==> config.mk <==
export PLATFORM = ihp-sg13g2
export DESIGN_NAME = trig_seq_engine
export DESIGN_NICKNAME = d
export VERILOG_FILES = /design/src/rtl/trig_seq_pkg.sv /design/src/rtl/trig_seq_engine_edge_sel.sv /design/src/rtl/trig_seq_engine.sv
export SDC_FILE = /design/constraint.sdc
export NUM_CORES = 1
export LEC_CHECK = 0
export ABC_AREA = 1
export BUFFER_PORTS_ARGS = -buffer_cell sg13g2_buf_2
export CORE_MARGIN = 30
export CORE_UTILIZATION = 45
export DETAILED_ROUTE_END_ITERATION = 12
export GPL_TIMING_DRIVEN = 0
export PLACE_DENSITY = 0.62
export SYNTH_ARGS = -nofsm -noshare
export SYNTH_HDL_FRONTEND = slang
export SYNTH_HIERARCHICAL = 1
export SYNTH_SLANG_ARGS = --single-unit
==> constraint.sdc <==
create_clock -name rxclk -period 7.89 [get_ports rxclk]
set_clock_uncertainty 0.15 [all_clocks]
set_input_delay 2.367 -clock rxclk [delete_from_list [all_inputs] [get_ports rxclk]]
set_output_delay 2.367 -clock rxclk [all_outputs]
set_load 0.02 [all_outputs]
==> src/rtl/trig_seq_pkg.sv <==
// ----------------------------------------------------------------------------
// trig_seq_pkg
// Shared definitions for the sequential trigger engine: state encoding,
// sequence-mode constants, edge-polarity constants and small decode helpers.
// ----------------------------------------------------------------------------
package trig_seq_pkg;

    // Fixed encodings: software reads state_o directly.
    typedef enum logic [2:0] {
        ST_IDLE     = 3'd0,
        ST_WAIT_ARM = 3'd1,
        ST_WAIT_A   = 3'd2,
        ST_DELAY    = 3'd3,
        ST_WAIT_B   = 3'd4,
        ST_HOLDOFF  = 3'd5,
        ST_DONE     = 3'd6
    } trig_state_e;

    // seq_mode values; bit0 enables the delay stage, bit1 the B-count stage.
    localparam logic [1:0] MODE_A            = 2'd0;
    localparam logic [1:0] MODE_A_DELAY      = 2'd1;
    localparam logic [1:0] MODE_A_BCNT       = 2'd2;
    localparam logic [1:0] MODE_A_DELAY_BCNT = 2'd3;

    localparam logic POL_FALL = 1'b0;
    localparam logic POL_RISE = 1'b1;

    function automatic logic mode_has_delay(input logic [1:0] mode);
        return |(mode & MODE_A_DELAY);
    endfunction

    function automatic logic mode_has_bcnt(input logic [1:0] mode);
        return |(mode & MODE_A_BCNT);
    endfunction

    function automatic logic state_is_armed(input trig_state_e st);
        return (st == ST_WAIT_A) || (st == ST_DELAY) || (st == ST_WAIT_B);
    endfunction

endpackage

==> src/rtl/trig_seq_engine_edge_sel.sv <==
// ----------------------------------------------------------------------------
// trig_edge_sel
// Selects one event source, registers it, and detects a rising or falling
// edge against the previous registered value.
//
// Ports:
//   rxclk, rst_n : clock, asynchronous active-low reset
//   src_in       : raw sources (synchronous to rxclk)
//   pat_match    : pattern-match virtual source (index N_SRC)
//   sel          : source index; indices above N_SRC read constant 0
//   pol          : POL_RISE / POL_FALL
//   edge_det     : combinational edge flag, valid one cycle after the source
//                  change is sampled
// ----------------------------------------------------------------------------
module trig_edge_sel
    import trig_seq_pkg::*;
#(
    parameter int N_SRC = 16,
    parameter int SEL_W = 5
) (
    input  logic             rxclk,
    input  logic             rst_n,
    input  logic [N_SRC-1:0] src_in,
    input  logic             pat_match,
    input  logic [SEL_W-1:0] sel,
    input  logic             pol,
    output logic             edge_det
);

    logic mux_d;
    logic cur_q;
    logic prev_q;

    // NOTE: every variable assigned in always_comb gets a default first so
    // no path can hold a stale value and infer a latch.
    always_comb begin
        mux_d = 1'b0;
        for (int i = 0; i < N_SRC; i++) begin
            if (sel == SEL_W'(i)) mux_d = src_in[i];
        end
        if (sel == SEL_W'(N_SRC)) mux_d = pat_match;
    end

    // NOTE: sequential state uses non-blocking assignments so every register
    // samples the pre-edge value of the others (prev_q gets the old cur_q).
    always_ff @(posedge rxclk or negedge rst_n) begin
        if (!rst_n) begin
            cur_q  <= 1'b0;
            prev_q <= 1'b0;
        end else begin
            cur_q  <= mux_d;
            prev_q <= cur_q;
        end
    end

    assign edge_det = (pol == POL_RISE) ? (cur_q & ~prev_q) : (~cur_q & prev_q);

endmodule

==> src/rtl/trig_seq_engine.sv <==
// ----------------------------------------------------------------------------
// trig_seq_engine
// Sequential trigger engine: arm -> A -> delay -> B-count -> fire -> holdoff.
// Emits a one-cycle trigger pulse and counts triggers fired.
//
// Optional feature macro: TRIG_SEQ_PATTERN_EN
//   defined   : registered pattern comparator over src_in, selectable as
//               source index N_SRC (one extra cycle of latency)
//   undefined : pat_val / pat_mask unused, index N_SRC reads 0
//
// Ports:
//   rxclk, rst_n             : clock, asynchronous active-low reset
//   enable                   : run; config latched on rise, low forces IDLE
//   src_in                   : trigger sources (synchronous to rxclk)
//   arm_en                   : 1 = wait for arm event before A
//   arm_sel/a_sel/b_sel      : source indices
//   arm_pol/a_pol/b_pol      : 1 = rising, 0 = falling
//   seq_mode                 : 0 A, 1 A+delay, 2 A+B count, 3 A+delay+B count
//   delay_cyc/b_count/holdoff_cyc : stage lengths
//   single                   : stop in DONE after one trigger
//   rearm                    : DONE -> re-enter the arm/A wait
//   pat_val/pat_mask         : pattern compare value / compare mask
//   trig_out                 : one-cycle trigger pulse
//   armed                    : high in WAIT_A, DELAY, WAIT_B
//   state_o                  : current state encoding
//   trig_cnt                 : trigger count, wraps
// ----------------------------------------------------------------------------
module trig_seq_engine
    import trig_seq_pkg::*;
#(
    parameter int N_SRC = 16,
    parameter int SEL_W = 5,
    parameter int CNT_W = 32
) (
    input  logic             rxclk,
    input  logic             rst_n,
    input  logic             enable,
    input  logic [N_SRC-1:0] src_in,
    input  logic             arm_en,
    input  logic [SEL_W-1:0] arm_sel,
    input  logic [SEL_W-1:0] a_sel,
    input  logic [SEL_W-1:0] b_sel,
    input  logic             arm_pol,
    input  logic             a_pol,
    input  logic             b_pol,
    input  logic [1:0]       seq_mode,
    input  logic [CNT_W-1:0] delay_cyc,
    input  logic [CNT_W-1:0] b_count,
    input  logic [CNT_W-1:0] holdoff_cyc,
    input  logic             single,
    input  logic             rearm,
    input  logic [N_SRC-1:0] pat_val,
    input  logic [N_SRC-1:0] pat_mask,
    output logic             trig_out,
    output logic             armed,
    output logic [2:0]       state_o,
    output logic [31:0]      trig_cnt
);

    trig_state_e      state_q, state_d;
    logic             enable_q;
    logic             cfg_load;

    // Latched configuration
    logic             arm_en_q;
    logic [SEL_W-1:0] arm_sel_q, a_sel_q, b_sel_q;
    logic             arm_pol_q, a_pol_q, b_pol_q;
    logic [1:0]       mode_q;
    logic [CNT_W-1:0] delay_q, bcount_q, holdoff_q;
    logic             single_q;

    logic [CNT_W-1:0] cnt_q;    // DELAY / HOLDOFF cycle counter
    logic [CNT_W-1:0] bcnt_q;   // B edges counted in WAIT_B
    logic             trig_q;
    logic             armed_q;
    logic [31:0]      trig_cnt_q;

    logic             fire;
    logic             trig_d;
    logic             armed_d;
    logic             cnt_clr;

    logic [CNT_W-1:0] delay_last, holdoff_last, b_last;
    trig_state_e      resume_st;  // where a fire / holdoff returns to
    trig_state_e      rearm_st;

    logic             arm_edge, a_edge, b_edge;
    logic             pat_q;

    // While IDLE the selectors follow the live inputs so that the edge
    // registers already hold the chosen source when config is latched;
    // otherwise switching sources would look like a spurious edge.
    logic             in_idle;
    logic [SEL_W-1:0] arm_sel_eff, a_sel_eff, b_sel_eff;
    logic             arm_pol_eff, a_pol_eff, b_pol_eff;

    assign in_idle     = (state_q == ST_IDLE);
    assign arm_sel_eff = in_idle ? arm_sel : arm_sel_q;
    assign a_sel_eff   = in_idle ? a_sel   : a_sel_q;
    assign b_sel_eff   = in_idle ? b_sel   : b_sel_q;
    assign arm_pol_eff = in_idle ? arm_pol : arm_pol_q;
    assign a_pol_eff   = in_idle ? a_pol   : a_pol_q;
    assign b_pol_eff   = in_idle ? b_pol   : b_pol_q;

    assign cfg_load = in_idle && enable && !enable_q;

    // ------------------------------------------------------------------
    // Pattern comparator (virtual source N_SRC)
    // ------------------------------------------------------------------
`ifdef TRIG_SEQ_PATTERN_EN
    logic [N_SRC-1:0] pat_val_q, pat_mask_q;
    logic [N_SRC-1:0] pat_val_eff, pat_mask_eff;

    assign pat_val_eff  = in_idle ? pat_val  : pat_val_q;
    assign pat_mask_eff = in_idle ? pat_mask : pat_mask_q;

    always_ff @(posedge rxclk or negedge rst_n) begin
        if (!rst_n) begin
            pat_val_q  <= '0;
            pat_mask_q <= '0;
            pat_q      <= 1'b0;
        end else begin
            if (cfg_load) begin
                pat_val_q  <= pat_val;
                pat_mask_q <= pat_mask;
            end
            // src_in is already synchronous, so compare it directly.
            pat_q <= (((src_in ^ pat_val_eff) & pat_mask_eff) == '0);
        end
    end
`else
    logic unused_pat;
    assign unused_pat = ^{pat_val, pat_mask};
    assign pat_q      = 1'b0;
`endif

    // ------------------------------------------------------------------
    // Event edge selectors
    // ------------------------------------------------------------------
    trig_edge_sel #(.N_SRC(N_SRC), .SEL_W(SEL_W)) u_arm_sel (
        .rxclk     (rxclk),
        .rst_n     (rst_n),
        .src_in    (src_in),
        .pat_match (pat_q),
        .sel       (arm_sel_eff),
        .pol       (arm_pol_eff),
        .edge_det  (arm_edge)
    );

    trig_edge_sel #(.N_SRC(N_SRC), .SEL_W(SEL_W)) u_a_sel (
        .rxclk     (rxclk),
        .rst_n     (rst_n),
        .src_in    (src_in),
        .pat_match (pat_q),
        .sel       (a_sel_eff),
        .pol       (a_pol_eff),
        .edge_det  (a_edge)
    );

    trig_edge_sel #(.N_SRC(N_SRC), .SEL_W(SEL_W)) u_b_sel (
        .rxclk     (rxclk),
        .rst_n     (rst_n),
        .src_in    (src_in),
        .pat_match (pat_q),
        .sel       (b_sel_eff),
        .pol       (b_pol_eff),
        .edge_det  (b_edge)
    );

    // ------------------------------------------------------------------
    // Next-state logic
    // ------------------------------------------------------------------
    assign delay_last   = delay_q - 1'b1;
    assign holdoff_last = holdoff_q - 1'b1;
    assign b_last       = (bcount_q == '0) ? '0 : bcount_q - 1'b1;  // 0 acts as 1
    assign rearm_st     = arm_en_q ? ST_WAIT_ARM : ST_WAIT_A;
    assign resume_st    = single_q ? ST_DONE : rearm_st;

    // Each state only looks at its own event, which gives arm priority over
    // A and A priority over B when edges coincide.
    always_comb begin
        state_d = state_q;
        fire    = 1'b0;
        if (!enable) begin
            state_d = ST_IDLE;
        end else begin
            case (state_q)
                ST_IDLE: begin
                    if (cfg_load) state_d = arm_en ? ST_WAIT_ARM : ST_WAIT_A;
                end
                ST_WAIT_ARM: begin
                    if (arm_edge) state_d = ST_WAIT_A;
                end
                ST_WAIT_A: begin
                    if (a_edge) begin
                        if (mode_has_delay(mode_q) && (delay_q != '0)) state_d = ST_DELAY;
                        else if (mode_has_bcnt(mode_q))                state_d = ST_WAIT_B;
                        else                                           fire    = 1'b1;
                    end
                end
                ST_DELAY: begin
                    if (cnt_q == delay_last) begin
                        if (mode_has_bcnt(mode_q)) state_d = ST_WAIT_B;
                        else                       fire    = 1'b1;
                    end
                end
                ST_WAIT_B: begin
                    if (b_edge && (bcnt_q == b_last)) fire = 1'b1;
                end
                ST_HOLDOFF: begin
                    if (cnt_q == holdoff_last) state_d = resume_st;
                end
                ST_DONE: begin
                    if (rearm) state_d = rearm_st;
                end
                default: state_d = ST_IDLE;
            endcase
            if (fire) state_d = (holdoff_q != '0) ? ST_HOLDOFF : resume_st;
        end
    end

    // ------------------------------------------------------------------
    // Output logic (registered below)
    // ------------------------------------------------------------------
    always_comb begin
        trig_d  = fire;
        armed_d = state_is_armed(state_d);
        cnt_clr = (state_d != state_q);
    end

    // ------------------------------------------------------------------
    // State, counters, config and output registers
    // ------------------------------------------------------------------
    // NOTE: config registers are reset too, even though they are always
    // loaded before use, so the block powers up in a known, X-free state.
    always_ff @(posedge rxclk or negedge rst_n) begin
        if (!rst_n) begin
            state_q    <= ST_IDLE;
            enable_q   <= 1'b0;
            arm_en_q   <= 1'b0;
            arm_sel_q  <= '0;
            a_sel_q    <= '0;
            b_sel_q    <= '0;
            arm_pol_q  <= POL_FALL;
            a_pol_q    <= POL_FALL;
            b_pol_q    <= POL_FALL;
            mode_q     <= MODE_A;
            delay_q    <= '0;
            bcount_q   <= '0;
            holdoff_q  <= '0;
            single_q   <= 1'b0;
            cnt_q      <= '0;
            bcnt_q     <= '0;
            trig_q     <= 1'b0;
            armed_q    <= 1'b0;
            trig_cnt_q <= '0;
        end else begin
            state_q  <= state_d;
            enable_q <= enable;
            trig_q   <= trig_d;
            armed_q  <= armed_d;

            if (cfg_load) begin
                arm_en_q  <= arm_en;
                arm_sel_q <= arm_sel;
                a_sel_q   <= a_sel;
                b_sel_q   <= b_sel;
                arm_pol_q <= arm_pol;
                a_pol_q   <= a_pol;
                b_pol_q   <= b_pol;
                mode_q    <= seq_mode;
                delay_q   <= delay_cyc;
                bcount_q  <= b_count;
                holdoff_q <= holdoff_cyc;
                single_q  <= single;
            end

            // Any state change (including enable low -> IDLE) restarts counters.
            if (cnt_clr) begin
                cnt_q  <= '0;
                bcnt_q <= '0;
            end else begin
                if ((state_q == ST_DELAY) || (state_q == ST_HOLDOFF)) cnt_q <= cnt_q + 1'b1;
                if ((state_q == ST_WAIT_B) && b_edge) bcnt_q <= bcnt_q + 1'b1;
            end

            if (fire) trig_cnt_q <= trig_cnt_q + 1'b1;
        end
    end

    assign trig_out = trig_q;
    assign armed    = armed_q;
    assign state_o  = state_q;
    assign trig_cnt = trig_cnt_q;

endmodule

# After elaboration in Yosys (flattened, before gate mapping)
# Index checks and enable logic that the tools add are counted.
[totals]
mem_count = 0
romBits = 0
mem_bits_rw = 0
latch_bits = 0
in_bits = 170
regBits = 226
out_inout_bits = 37
word_cells = 210
[classes]
n_reduce_logical = 18
order_cmp = 0
n_shift = 0
eq_ne = 61
muxes = 88
div = 0
n_addsub = 6
n_bitwise = 12
mul = 0
[ops]
columns = ["operator", "count"]
rows = [
  ["$mux 32", 5],
  ["$eq 5x4->1 const B", 24],
  ["$add 32x1->32 const B", 3],
  ["$eq 32x32->1", 3],
  ["$sub 32x1->32 const B", 3],
  ["$mux 1", 64],
  ["$reduce_bool 32->1", 2],
  ["$eq 5x3->1 const B", 12],
  ["$mux 3", 12],
  ["$logic_not 32->1", 1],
  ["$eq 5x2->1 const B", 6],
  ["$pmux 3 s7", 1],
  ["$eq 5x1->1 const B", 3],
  ["$eq 5x5->1 const B", 3],
  ["$logic_not 5->1", 3],
  ["$mux 5", 3],
  ["$eq 3x2->1 const B", 4],
  ["$eq 3x3->1 const B", 4],
  ["$and 1x1->1", 6],
  ["$not 1->1", 6],
  ["$logic_and 1x1->1", 5],
  ["$mux 2", 2],
  ["$reduce_bool 2->1", 2],
  ["$eq 3x1->1 const B", 1],
  ["other kinds (5)", 7],
]

# Depth between registers and ports, before layout
# Gate-level depths: netlist of run 1.
[depth]
word_depth = 20
depth_mapped = 48
mapped_depth_nobuf = 48

# Modules after synthesis
# Netlist of run 1, hierarchy kept.
[by_module_without_submodules]
columns = ["mod", "n_inst", "seq_area_each_um2", "cells_each", "area_per_inst_um2"]
rows = [
  ["trig_seq_engine", 1, 10777.5, 1654, 24207.7],
  ["trig_edge_sel", 3, 98.0, 52, 515.3],
]

# Worst setup path before layout of run 1
# OpenSTA, ideal clock, no wires.
[synth_path]
path_type = "input to register"
from = "input port b_pol"
to = "register bcnt_q[28]"
arrival_ps = 5044
n_path_buf = 0
cell_stages = 24
setup_ps = 125
slack_ps = 2571
required_time_ps = 7615
cell_sequence = "inv_1 o21ai_1 nand3b_1 o21ai_1 nand2_1 nor2_1 inv_1 nor3_1 nand3_1 nor2_1 nand3_1 nor2_1 nand3_1 nor2_1 nand3_1 nor2_1 nand3_1 nor3_1 nand2_1 nor3_1 nand3_1 o21ai_1 nand2_1 nor3_2"
[synth_via]
elab_chain_len = 10
word_cells_on_any_way = 12
classes_between = "eq/ne: 1; mux: 8; reduce/logical: 3"
[synth_lines]
columns = ["item", "line", "rtl"]
rows = [
  ["start: declaration", "trig_seq_engine.sv:45", "input logic b_pol,"],
  ["$mux 1 *", "trig_seq_engine.sv:103", "assign b_pol_eff = in_idle ? b_pol : b_pol_q;"],
  ["via b_pol_eff", "trig_seq_engine.sv:95", "logic arm_pol_eff, a_pol_eff, b_pol_eff;"],
  ["$mux 1 *", "trig_seq_engine_edge_sel.sv:56", "assign edge_det = (pol == POL_RISE) ? (cur_q & ~prev_q) : (~cur_q & prev_q);"],
  ["via b_edge", "trig_seq_engine.sv:87", "logic arm_edge, a_edge, b_edge;"],
  ["$logic_and 1x1->1", "trig_seq_engine.sv:208", "if (b_edge && (bcnt_q == b_last)) fire = 1'b1;"],
  ["$mux 1", "trig_seq_engine.sv:208", ""],
  ["$pmux 1 s3", "trig_seq_engine.sv:187", "case (state_q)"],
  ["$mux 1", "trig_seq_engine.sv:184", "if (!enable) begin"],
  ["$mux 3", "trig_seq_engine.sv:218", "if (fire) state_d = (holdoff_q != '0) ? ST_HOLDOFF : resume_st;"],
  ["$mux 3", "trig_seq_engine.sv:184", ""],
  ["$ne 3x3->1", "trig_seq_engine.sv:228", "cnt_clr = (state_d != state_q);"],
  ["$mux 32 or $reduce_bool 2->1 (tied branches)", "-", ""],
  ["end signal: assignment", "trig_seq_engine.sv:284", "if ((state_q == ST_WAIT_B) && b_edge) bcnt_q <= bcnt_q + 1'b1;"],
  ["end: declaration", "trig_seq_engine.sv:73", "logic [CNT_W-1:0] bcnt_q;"],
]
# The timed path passes the listed nets; every way through them passes the cells marked *. The select of a mux whose other input is x is not followed.
# A chain may end at the register's enable or synchronous reset.

# Worst setup path in the final report of run 1
# Ends and elaborated chain as after synthesis.

==> impl_metrics.csv, run 1 <==
group,metric,value,unit
floorplanning,tap_cells,0,
synth,synth_area,25800,sq um
sta,period_share,73.7,%
sta,fmax,172,MHz
pwr,power.density,117,nW/um^2
cells_and_area,antennaDiodeCount,0,
cells_and_area,stdcell_area,29700,sq um
cts,ctsResizeCount,0,
routing,detail-route-antenna-nets,0,
global_route,grt_pass1_vias,12800,
cells_and_area,multiInputGateArea,12400,sq um
sta,hold_viol_final,0,
global_route,grt_max_degree,9,
synth,synth_compound_area_share,6.86,%
min_path,hold_path.class,"flip-flop to flip-flop",
floorplanning,start_util,45.3,%
cts,cts_tree,"done",
cts,root_buffer,"buf_8",
routing,vias,12200,
global_route,antenna_found_initial,0,
sta,fin_ws,2.07,ns
sta,drv_slew,0,
routing,drtIter0Drc,546,
sta,rsz0062_at_grt,"false",
cells_and_area,syn2layout_area_growth,15.2,%
cts,postCtsHoldBufs,0,
place,place_congestion,0.556,
critical_path,critPathLaunchType,"primary input",
cells_and_area,seq_area,11100,sq um
synth,yosysWarnings,6,
place,post-place-cells,2072,
critical_path,required,7.90,ns
critical_path,critical_path.top_delay_family,"simple AND/OR/NAND/NOR gates",
pwr,clkPwrFrac,30.4,%
place,placed_area,28000,sq um
critical_path,crit_path_max_incr_delay,0.23,ns
sta,worstMarginPinSlew,0.641,ns
pwr,power_frac_comb,17.1,%
status,outcome,"finished clean",
critical_path,critPathMaxFanout,5,
cts,postCtsSetupBuffers,0,
routing,route.detailed.drc,0,
floorplanning,rows,63,
routing,wl_per_cell,27.6,um
sta,drv_fanout,0,
sta,relSlewSlack,74.4,%
sta,setup_tns,0,ns
sta,setup_viol,0,
synth,ys_ff_latch,226,
sta,period_minus_slack,5.82,ns
pwr,swShare,22.2,%
routing,wl_metal4,1240,um
critical_path,path_buf_inv,3,
pwr,ir_worst_vdd,1920,uV
synth,synthesis.area_per_instance,14.2,sq um
pwr,switchingPower,770,uW
synth,syn_inst,1810,
synth,synthFlopType,"dfrbpq_1",
place,hpwlAfterDp,47300,um
routing,drt_wl_total,58300,um
critical_path,ff2ff_setup_slack,2.82,ns
cts,clock-sinks,226,
floorplanning,die_area,89500,sq um
floorplanning,die_x,299,um
synth,synth_comb_area_leader,"simple AND/OR/NAND/NOR gates",
routing,dr.pass1.iters,4,
cts,clk_latency,0.30,ns
routing,vias_per_cell,5.79,
pwr,leakage,1.84,uW
global_route,grt_pass1_wl,88100,um
synth,synthMuxAreaShare,1.49,%
cells_and_area,layout.cells.non_filler,2114,
critical_path,cpMostUsedCell,"nand3_1",
routing,metal2_length,29300,um
cts,cts.clk_slew.worst_paths,0.03,ns
critical_path,critPathSlowestCell,"nor3_1",
critical_path,critPathCaptureType,"flip-flop",
sta,whs,0.0628,ns
floorplanning,coreArea,56800,sq um
cells_and_area,num-nets-final,2282,
synth,synth_xor_area_share,7.72,%
global_route,overflow,0,
floorplanning,io_pins,207,
floorplanning,dieHeight,299,um
cells_and_area,nFillCells,3351,
run,cap_violations,0,
cts,htree_levels,3,
cts,cts_buffers,38,
pwr,p_int,2690,uW
synth,synth_cell_types,32,
routing,wl_metal3,27700,um
global_route,grt_use_total,8.44,%
synth,synth-simple-area-share,31.9,%
critical_path,crit_arrival,5.83,ns
pwr,seqPwrFrac,52.5,%
cells_and_area,layout-drive-gt1-share,17.0,%
cts,clockBufferDepth,3,
place,io_buffers,174,
synth,synth_seq_area_share,43.0,%
critical_path,crit_type,"primary input to flip-flop",
place,place_ws,1.80,ns
per-layer routing:
metal,part of all wire [%],vias up,GRT usage (%)
Metal4,2.1,0,0.0810
Metal5,0,-,0
Metal2,50,5481,19.4
Metal3,48,174,14.7
Metal1,-,6588,-
logic make-up after synthesis:
logic type	count (synthesis)
other	1
multiplexers	21
AO/OA/AOI/OAI	192
buffers and inverters	292
XOR/XNOR	137
AND/OR/NAND/NOR	941
flip-flops	226
worst register-to-register path: cells and delay by family (launching register included):
| family | cells | stage delay (ns) |
|---|---|---|
| compound gates | 1 | 0.12 |
| buf+inv | 4 | 1.03 |
| flops | 1 | 0.21 |
| simple gates | 25 | 3.43 |
cells in the final DEF (no fill, tap or decap), types with 12 or more instances in the layout:
cell type  synthesis  final
nand4_1           31     31
o21ai_1          137    137
dfrbpq_1         226    226
a21oi_1           49     49
nor2b_1           13     13
buf_1             35    121
mux2_1            20     20
buf_2              2    176
nand2b_1          25     25
nand2_2           15     15
nor3_1            32     32
buf_16            13     46
nor3_2            72     72
nand3_1          141    141
xnor2_1          124    124
buf_8              3     12
inv_1            223    223
xor2_1            13     13
nand2_1          418    418
nor2_2            21     21
nor2_1           144    144
stage by stage:
step,total power (uW),utilization [%]
4_1_cts,3470,52.2
2_1_floorplan,2230,-
3_3_place_gp,2390,48.1
6_report,3470,52.2
5_1_grt,3590,52.2
3_5_place_dp,2420,49.2
area by class of cell:
| cell class | count | area share [%] |
|---|---|---|
| Clock buffer | 42 | 5.76 |
| Inverter | 235 | 4.46 |
| Sequential cell | 226 | 37.3 |
| Multi-Input combinational cell | 1291 | 41.6 |
| Buffer | 57 | 3.34 |
| Tie cell | 3 | 0.0734 |
| Timing Repair Buffer | 260 | 7.42 |
synth_stat cells, types with 2 or more instances:
| library cell | n | area, sq um |
|---|---|---|
| o21ai_1 | 137 | 1240 |
| nor3_2 | 72 | 1180 |
| nand4_1 | 31 | 337 |
| nand2_1 | 418 | 3030 |
| and2_1 | 8 | 72.6 |
| xnor2_1 | 124 | 1800 |
| buf_8 | 3 | 70.8 |
| and3_1 | 8 | 102 |
| inv_4 | 6 | 65.3 |
| inv_1 | 223 | 1210 |
| dfrbpq_1 | 226 | 11100 |
| nor2_1 | 144 | 1050 |
| nand3b_1 | 5 | 63.5 |
| nor2_2 | 21 | 229 |
| a21o_1 | 4 | 50.8 |
| buf_16 | 13 | 590 |
| nand3_1 | 141 | 1280 |
| nor2b_1 | 13 | 118 |
| a221oi_1 | 2 | 29.0 |
| buf_4 | 4 | 58.1 |
| inv_2 | 6 | 43.5 |
| a21oi_1 | 49 | 445 |
| buf_2 | 2 | 18.1 |
| mux2_1 | 20 | 363 |
| buf_1 | 35 | 254 |
| nor3_1 | 32 | 290 |
| nand2_2 | 15 | 163 |
| nor4_1 | 8 | 87.1 |
| xor2_1 | 13 | 189 |
| nand2b_1 | 25 | 227 |
flip-flops by register name, summed over array words and instances (netlist names), 2 cells and up:
name / flops
mode_q: 2
bcount_q: 32
b_sel_q: 5
cnt_q: 32
delay_q: 32
a_sel_q: 5
state_o: 3
holdoff_q: 32
trig_cnt: 32
bcnt_q: 32
arm_sel_q: 5
power groups by stage:
stage / clock network [uW] / registers, uW / logic [uW]
floorplan: 0 / 1820 / 419
global placement: 0 / 1840 / 553
detailed placement: 0 / 1830 / 590
CTS: 1060 / 1820 / 594
global route: 1100 / 1830 / 659
finish: 1050 / 1820 / 591
path summary, 6_finish.rpt:
check | from | to | depth (start not counted)
hold reg to reg | u_a_sel/cur_q$_DFF_PN0_ | u_a_sel/prev_q$_DFF_PN0_ | 0
setup / recovery | b_pol | bcnt_q[28]$_DFFE_PN0P_ | 25
max in group asynchronous | rst_n | bcount_q[1]$_DFFE_PN0P_ | 6
setup reg to reg | holdoff_q[1]$_DFFE_PN0P_ | cnt_q[23]$_DFFE_PN0P_ | 30
min in group asynchronous | rst_n | cnt_q[16]$_DFFE_PN0P_ | 3
hold / removal | u_a_sel/cur_q$_DFF_PN0_ | u_a_sel/prev_q$_DFF_PN0_ | 0
(Power assumes the default switching activity.)
==> run 2, diff against run 1 <==
Settings changed: PLACE_DENSITY 0.62 to 0.65.
Clock period 7.89 ns to 4.7 ns, I/O delays scaled along.
==> run 2 against run 1 <==
  * Die area unchanged
  * Cell count increased by 2.0%
  * Register-to-register slack got worse by 2.5 ns
  * Global-route usage decreased by 0.063 points
  * Critical path type is now flip-flop to flip-flop
  * Clock power increased by 68%
  * Total power increased by 68%
  * Utilization increased by 0.85 points
  * Flip-flop and latch count unchanged
  * Non-clock buffer count increased by 42
  * Largest cell class unchanged
  * Worst hold slack about the same
  * Largest power group unchanged
  * Critical path depth increased by 8
==> impl_metrics.csv, run 2 (synthesis gave the netlist of run 1 again) <==
group,metric,value,unit
status,outcome,"finished clean",
sta,drv_fanout,0,
cells_and_area,syn2layout_area_growth,17.1,%
cells_and_area,layout-drive-gt1-share,18.6,%
routing,vias_per_cell,5.82,
place,place_congestion,0.546,
sta,hold_viol_final,0,
cells_and_area,final_util,53.1,%
routing,route.detailed.drc,0,
min_path,hp-start,"u_a_sel/cur_q$_DFF_PN0_",
sta,drv_slew,0,
place,post-place-cells,2073,
floorplanning,start_util,45.3,%
floorplanning,die_x,299,um
pwr,leakage,1.82,uW
min_path,hold_path.class,"flip-flop to flip-flop",
routing,wl_metal4,1570,um
routing,dr.pass1.iters,4,
global_route,antenna_found_initial,0,
sta,period_share,93.6,%
pwr,ir_worst_vdd,2940,uV
critical_path,crit_path_max_incr_delay,0.21,ns
floorplanning,rows,63,
sta,fin_ws,0.302,ns
routing,wl_metal3,27000,um
critical_path,critPathSlowestCell,"dfrbpq_1",
cts,root_buffer,"buf_8",
global_route,overflow,0,
cts,clk_latency,0.29,ns
critical_path,rr_worst_depth,33,
routing,drt_wl_total,58400,um
critical_path,critPathLaunchType,"flip-flop",
pwr,power.density,193,nW/um^2
cells_and_area,mostFrequentLayoutCells,"nand2_1 (416), dfrbpq_1 (226), inv_1 (222)",
critical_path,critPathCaptureType,"flip-flop",
floorplanning,die_area,89500,sq um
global_route,grt_use_total,8.38,%
routing,vias,12500,
cts,cts_buffers,38,
floorplanning,coreArea,56800,sq um
cts,cts.clk_slew.worst_paths,0.03,ns
cells_and_area,num-nets-final,2324,
cts,cts_tree,"done",
cts,clock-sinks,226,
cts,htree_levels,3,
critical_path,path_buf_inv,8,
floorplanning,io_pins,207,
sta,worstMarginPinSlew,0.413,ns
place,place_ws,-0.423,ns
run,cap_violations,0,
pwr,power.total,5810,uW
cts,clockBufferDepth,3,
routing,detail-route-antenna-nets,0,
critical_path,required,4.70,ns
critical_path,crit_cells,33,
global_route,grt_pass1_vias,12800,
critical_path,crit_arrival,4.40,ns
critical_path,ff2ff_setup_slack,0.30,ns
critical_path,r2r-end,"bcnt_q[2]$_DFFE_PN0P_",
floorplanning,tap_cells,0,
routing,metal2_length,29800,um
sta,fmax,227,MHz
critical_path,worstReg2RegStart,"delay_q[1]$_DFFE_PN0P_",
critical_path,crit_type,"flip-flop to flip-flop",
critical_path,cp-startpoint,"delay_q[1]$_DFFE_PN0P_",
floorplanning,dieHeight,299,um
critical_path,critical_path.top_delay_family,"simple AND/OR/NAND/NOR gates",
cells_and_area,layout.cells.non_filler,2156,
sta,relSlewSlack,83.5,%
sta,setup_viol,0,
critical_path,critPathMaxFanout,8,
global_route,grt_max_degree,9,
routing,drtIter0Drc,612,
sta,period_minus_slack,4.40,ns
sta,whs,0.0631,ns
place,hpwlAfterDp,47300,um
min_path,holdPathStages,0,
routing,wl_per_cell,27.1,um
cells_and_area,final_common_cell,"nand2_1",
min_path,holdPathEnd,"u_a_sel/prev_q$_DFF_PN0_",
place,io_buffers,174,
cells_and_area,antennaDiodeCount,0,
global_route,grt_pass1_wl,88000,um
## run 2: worst max-delay path by stage
| stage | slack [ns] | end |
|---|---|---|
| floorplan | 0.34 | bcnt_q[28]$_DFFE_PN0P_ |
| detailed placement | -0.42 | cnt_q[24]$_DFFE_PN0P_ |
| CTS | 0.02 | bcnt_q[2]$_DFFE_PN0P_ |
| finish | 0.30 | bcnt_q[2]$_DFFE_PN0P_ |
| global route | -0.06 | bcnt_q[2]$_DFFE_PN0P_ |
| global placement | -0.28 | bcnt_q[28]$_DFFE_PN0P_ |
## run 2: repair_timing
item | in CTS | in global routing
pin swaps | 3 | 27
endpoints found under the setup margin | 62 | 71
endpoints found under the hold margin | 0 | 0
hold buffers | 0 | 0
setup buffers | 3 | 38
gates resized for setup | 14 | 22
## run 2: metrics by stage
step	setup TNS (ns)	cell area, sq um
2_1_floorplan	0	25800
3_3_place_gp	-3.06	27300
3_5_place_dp	-21.56	28000
4_1_cts	0	29800
5_1_grt	-2.07	30200
6_report	0	30200
## run 2: cell type report
class	count	area, sq um
buffer	57	992
clock buffer	42	1710
fill	3300	26600
inverter	235	1320
multi-input combinational	1291	12500
sequential	226	11100
tie	3	21.8
timing repair buffer	302	2590
## run 2: worst reg2reg max path, delay by kind of cell, from the launching register on
kind	cells	stage delay, ns
simple gates	25	2.95
buf+inv	8	0.97
flops	1	0.21
## run 2: power by group
part	switching [uW]	internal, uW	total (uW)
clock	597	1160	1760
sequential	123	2930	3060
combinational	566	431	997
## run 2: metal layers
layer / share of wire [%] / global-route usage [%]
Metal2: 51 / 19.9
Metal5: 0.038 / 0
Metal4: 2.7 / 0
Metal3: 46 / 14.1
==> run 3, diff against run 2 <==
Clock period 4.7 ns to 3.9 ns, I/O delays scaled along.
==> run 3 against run 2 <==
  * The run now ends with negative setup slack unresolved
  * Flip-flop and latch count unchanged
  * Combinational power up 37%
  * Non-clock buffer count up 64
  * Register-to-register slack worse by 0.45 ns
  * Via count up 4.0%
  * Largest cell class unchanged
  * Largest power group unchanged
  * Cell area up 4.6%
  * Global-route usage up 0.25 points
  * Worst hold slack better by 0.0025 ns
==> impl_metrics.csv, run 3 (synthesis gave the netlist of run 1 again) <==
group,metric,value,unit
sta,period_share,104,%
routing,drt_wl_total,60500,um
critical_path,critPathSlowestCell,"dfrbpq_2",
cells_and_area,layout-drive-gt1-share,21.6,%
floorplanning,rows,63,
cts,cts_tree,"done",
sta,drv_slew,0,
floorplanning,dieHeight,299,um
critical_path,critPathCaptureType,"flip-flop",
routing,drtIter0Drc,739,
sta,fmax,247,MHz
pwr,power.density,228,nW/um^2
status,outcome,"finished, violations left",
status,violations,"negative setup slack",
cts,clk_latency,0.29,ns
routing,vias_per_cell,5.87,
cells_and_area,final_common_cell,"nand2_1",
floorplanning,die_x,299,um
routing,route.detailed.drc,0,
critical_path,r2r-end,"cnt_q[28]$_DFFE_PN0P_",
global_route,overflow,0,
min_path,holdPathEnd,"u_a_sel/prev_q$_DFF_PN0_",
cts,cts_buffers,38,
sta,period_minus_slack,4.05,ns
floorplanning,io_pins,207,
sta,drv_fanout,0,
min_path,hold_path.class,"flip-flop to flip-flop",
global_route,antenna_found_initial,0,
critical_path,crit_arrival,4.07,ns
sta,setup_viol,70,
cells_and_area,num-nets-final,2388,
place,post-place-cells,2075,
sta,rsz0062_at_grt,"true",
cells_and_area,nFillCells,3194,
critical_path,cp-startpoint,"delay_q[1]$_DFFE_PN0P_",
global_route,grt_use_total,8.63,%
global_route,grt_max_degree,9,
pwr,ir_worst_vdd,8390,uV
critical_path,crit_type,"flip-flop to flip-flop",
cts,clockBufferDepth,3,
floorplanning,coreArea,56800,sq um
sta,hold_viol_final,0,
floorplanning,tap_cells,0,
min_path,holdPathStages,0,
cts,htree_levels,3,
routing,wl_per_cell,27.2,um
sta,worstMarginPinSlew,0.428,ns
routing,vias,13000,
place,hpwlAfterDp,47200,um
cells_and_area,antennaDiodeCount,0,
cells_and_area,mostFrequentLayoutCells,"nand2_1 (402), dfrbpq_1 (222), inv_1 (216)",
place,io_buffers,174,
floorplanning,die_area,89500,sq um
critical_path,worstReg2RegStart,"delay_q[1]$_DFFE_PN0P_",
critical_path,rr_worst_depth,35,
cts,clock-sinks,226,
critical_path,critPathLaunchType,"flip-flop",
cts,cts.clk_slew.worst_paths,0.03,ns
sta,whs,0.0656,ns
min_path,hp-start,"u_a_sel/cur_q$_DFF_PN0_",
routing,dr.pass1.iters,5,
sta,fin_ws,-0.151,ns
cts,root_buffer,"buf_8",
place,place_congestion,0.552,
cells_and_area,layout.cells.non_filler,2220,
cells_and_area,syn2layout_area_growth,22.4,%
routing,detail-route-antenna-nets,0,
global_route,grt_pass1_vias,13200,
sta,relSlewSlack,82.9,%
critical_path,ff2ff_setup_slack,-0.15,ns
global_route,grt_pass1_wl,90800,um
critical_path,critPathMaxFanout,8,
cts,postCtsHoldBufs,0,
pwr,leakage,1.77,uW
critical_path,crit_path_max_incr_delay,0.19,ns
run,cap_violations,0,
floorplanning,start_util,45.3,%
critical_path,required,3.92,ns
-- run 3: cell types whose count changed in the layout (fill, tap and decap cells not counted), moves of 5 or more --
cell / delta
buf_1: +48
nor2_1: -27
nor2_2: +27
buf_16: +14
nand2_1: -14
nand2_2: +14
buf_8: +8
nor3_1: -7
nor3_2: +7
buf_2: -6
inv_1: -6
inv_2: +5
-- run 3: final cells by class --
cell class | instances | area (sq um) | share of cell area (%)
buffer | 55 | 953 | 3.02
clock buffer | 42 | 1710 | 5.42
inverter | 235 | 1340 | 4.25
multi-input combinational | 1291 | 12700 | 40.2
sequential | 226 | 11100 | 35.1
tie | 3 | 21.8 | 0.0690
timing repair buffer | 368 | 3750 | 11.9
-- run 3: critical path: cells and delay by family, from the launching register on --
| kind | cells | cell delay, ns |
|---|---|---|
| xor gates and xnor gates | 1 | 0.11 |
| and+or+nand+nor | 25 | 2.60 |
| DFF | 1 | 0.19 |
| buffers and inverters | 9 | 0.83 |
-- run 3: routing by layer --
metal | global-route usage, % | up-vias | wire length (um)
Metal1 | - | 6817 | -
Metal2 | 20.7 | 5903 | 31000
Metal3 | 14.3 | 320 | 27600
Metal4 | 0.148 | 2 | 1860
Metal5 | 0 | - | 7
-- run 3: worst max path at each step --
| stage | endpoint | slack, ns |
|---|---|---|
| after global routing | cnt_q[25]$_DFFE_PN0P_ | -0.51 |
| after CTS | cnt_q[20]$_DFFE_PN0P_ | -0.14 |
| after floorplan | bcnt_q[28]$_DFFE_PN0P_ | 0.02 |
| after global placement | trig_cnt[21]$_DFFE_PN0P_ | -0.60 |
| after detailed placement | cnt_q[24]$_DFFE_PN0P_ | -1.20 |
| final | cnt_q[28]$_DFFE_PN0P_ | -0.15 |
-- run 3: power breakdown --
part	switching [uW]	internal [uW]
combinational	728	642
clock	730	1400
sequential	152	3540
-- run 3: stage by stage --
step	util, %	setup TNS, ns	total power, uW	setup WS (ns)	area, sq um
floorplan	-	0	4520	0.0196	25800
global placement	48.2	-148.62	4840	-0.604	27400
detailed placement	49.3	-81.70	4900	-1.20	28000
CTS	54.7	-7.22	7170	-0.140	31000
global route	55.5	-37.31	7450	-0.505	31500
finish	55.5	-7.87	7190	-0.151	31500
-- run 3: what timing repair did --
item / in CTS / in global routing
resized for setup: 97 / 65
gates cloned: 0 / 0
setup buffers: 84 / 41
endpoints found under the setup margin: 100 / 101
pin swaps: 109 / 79
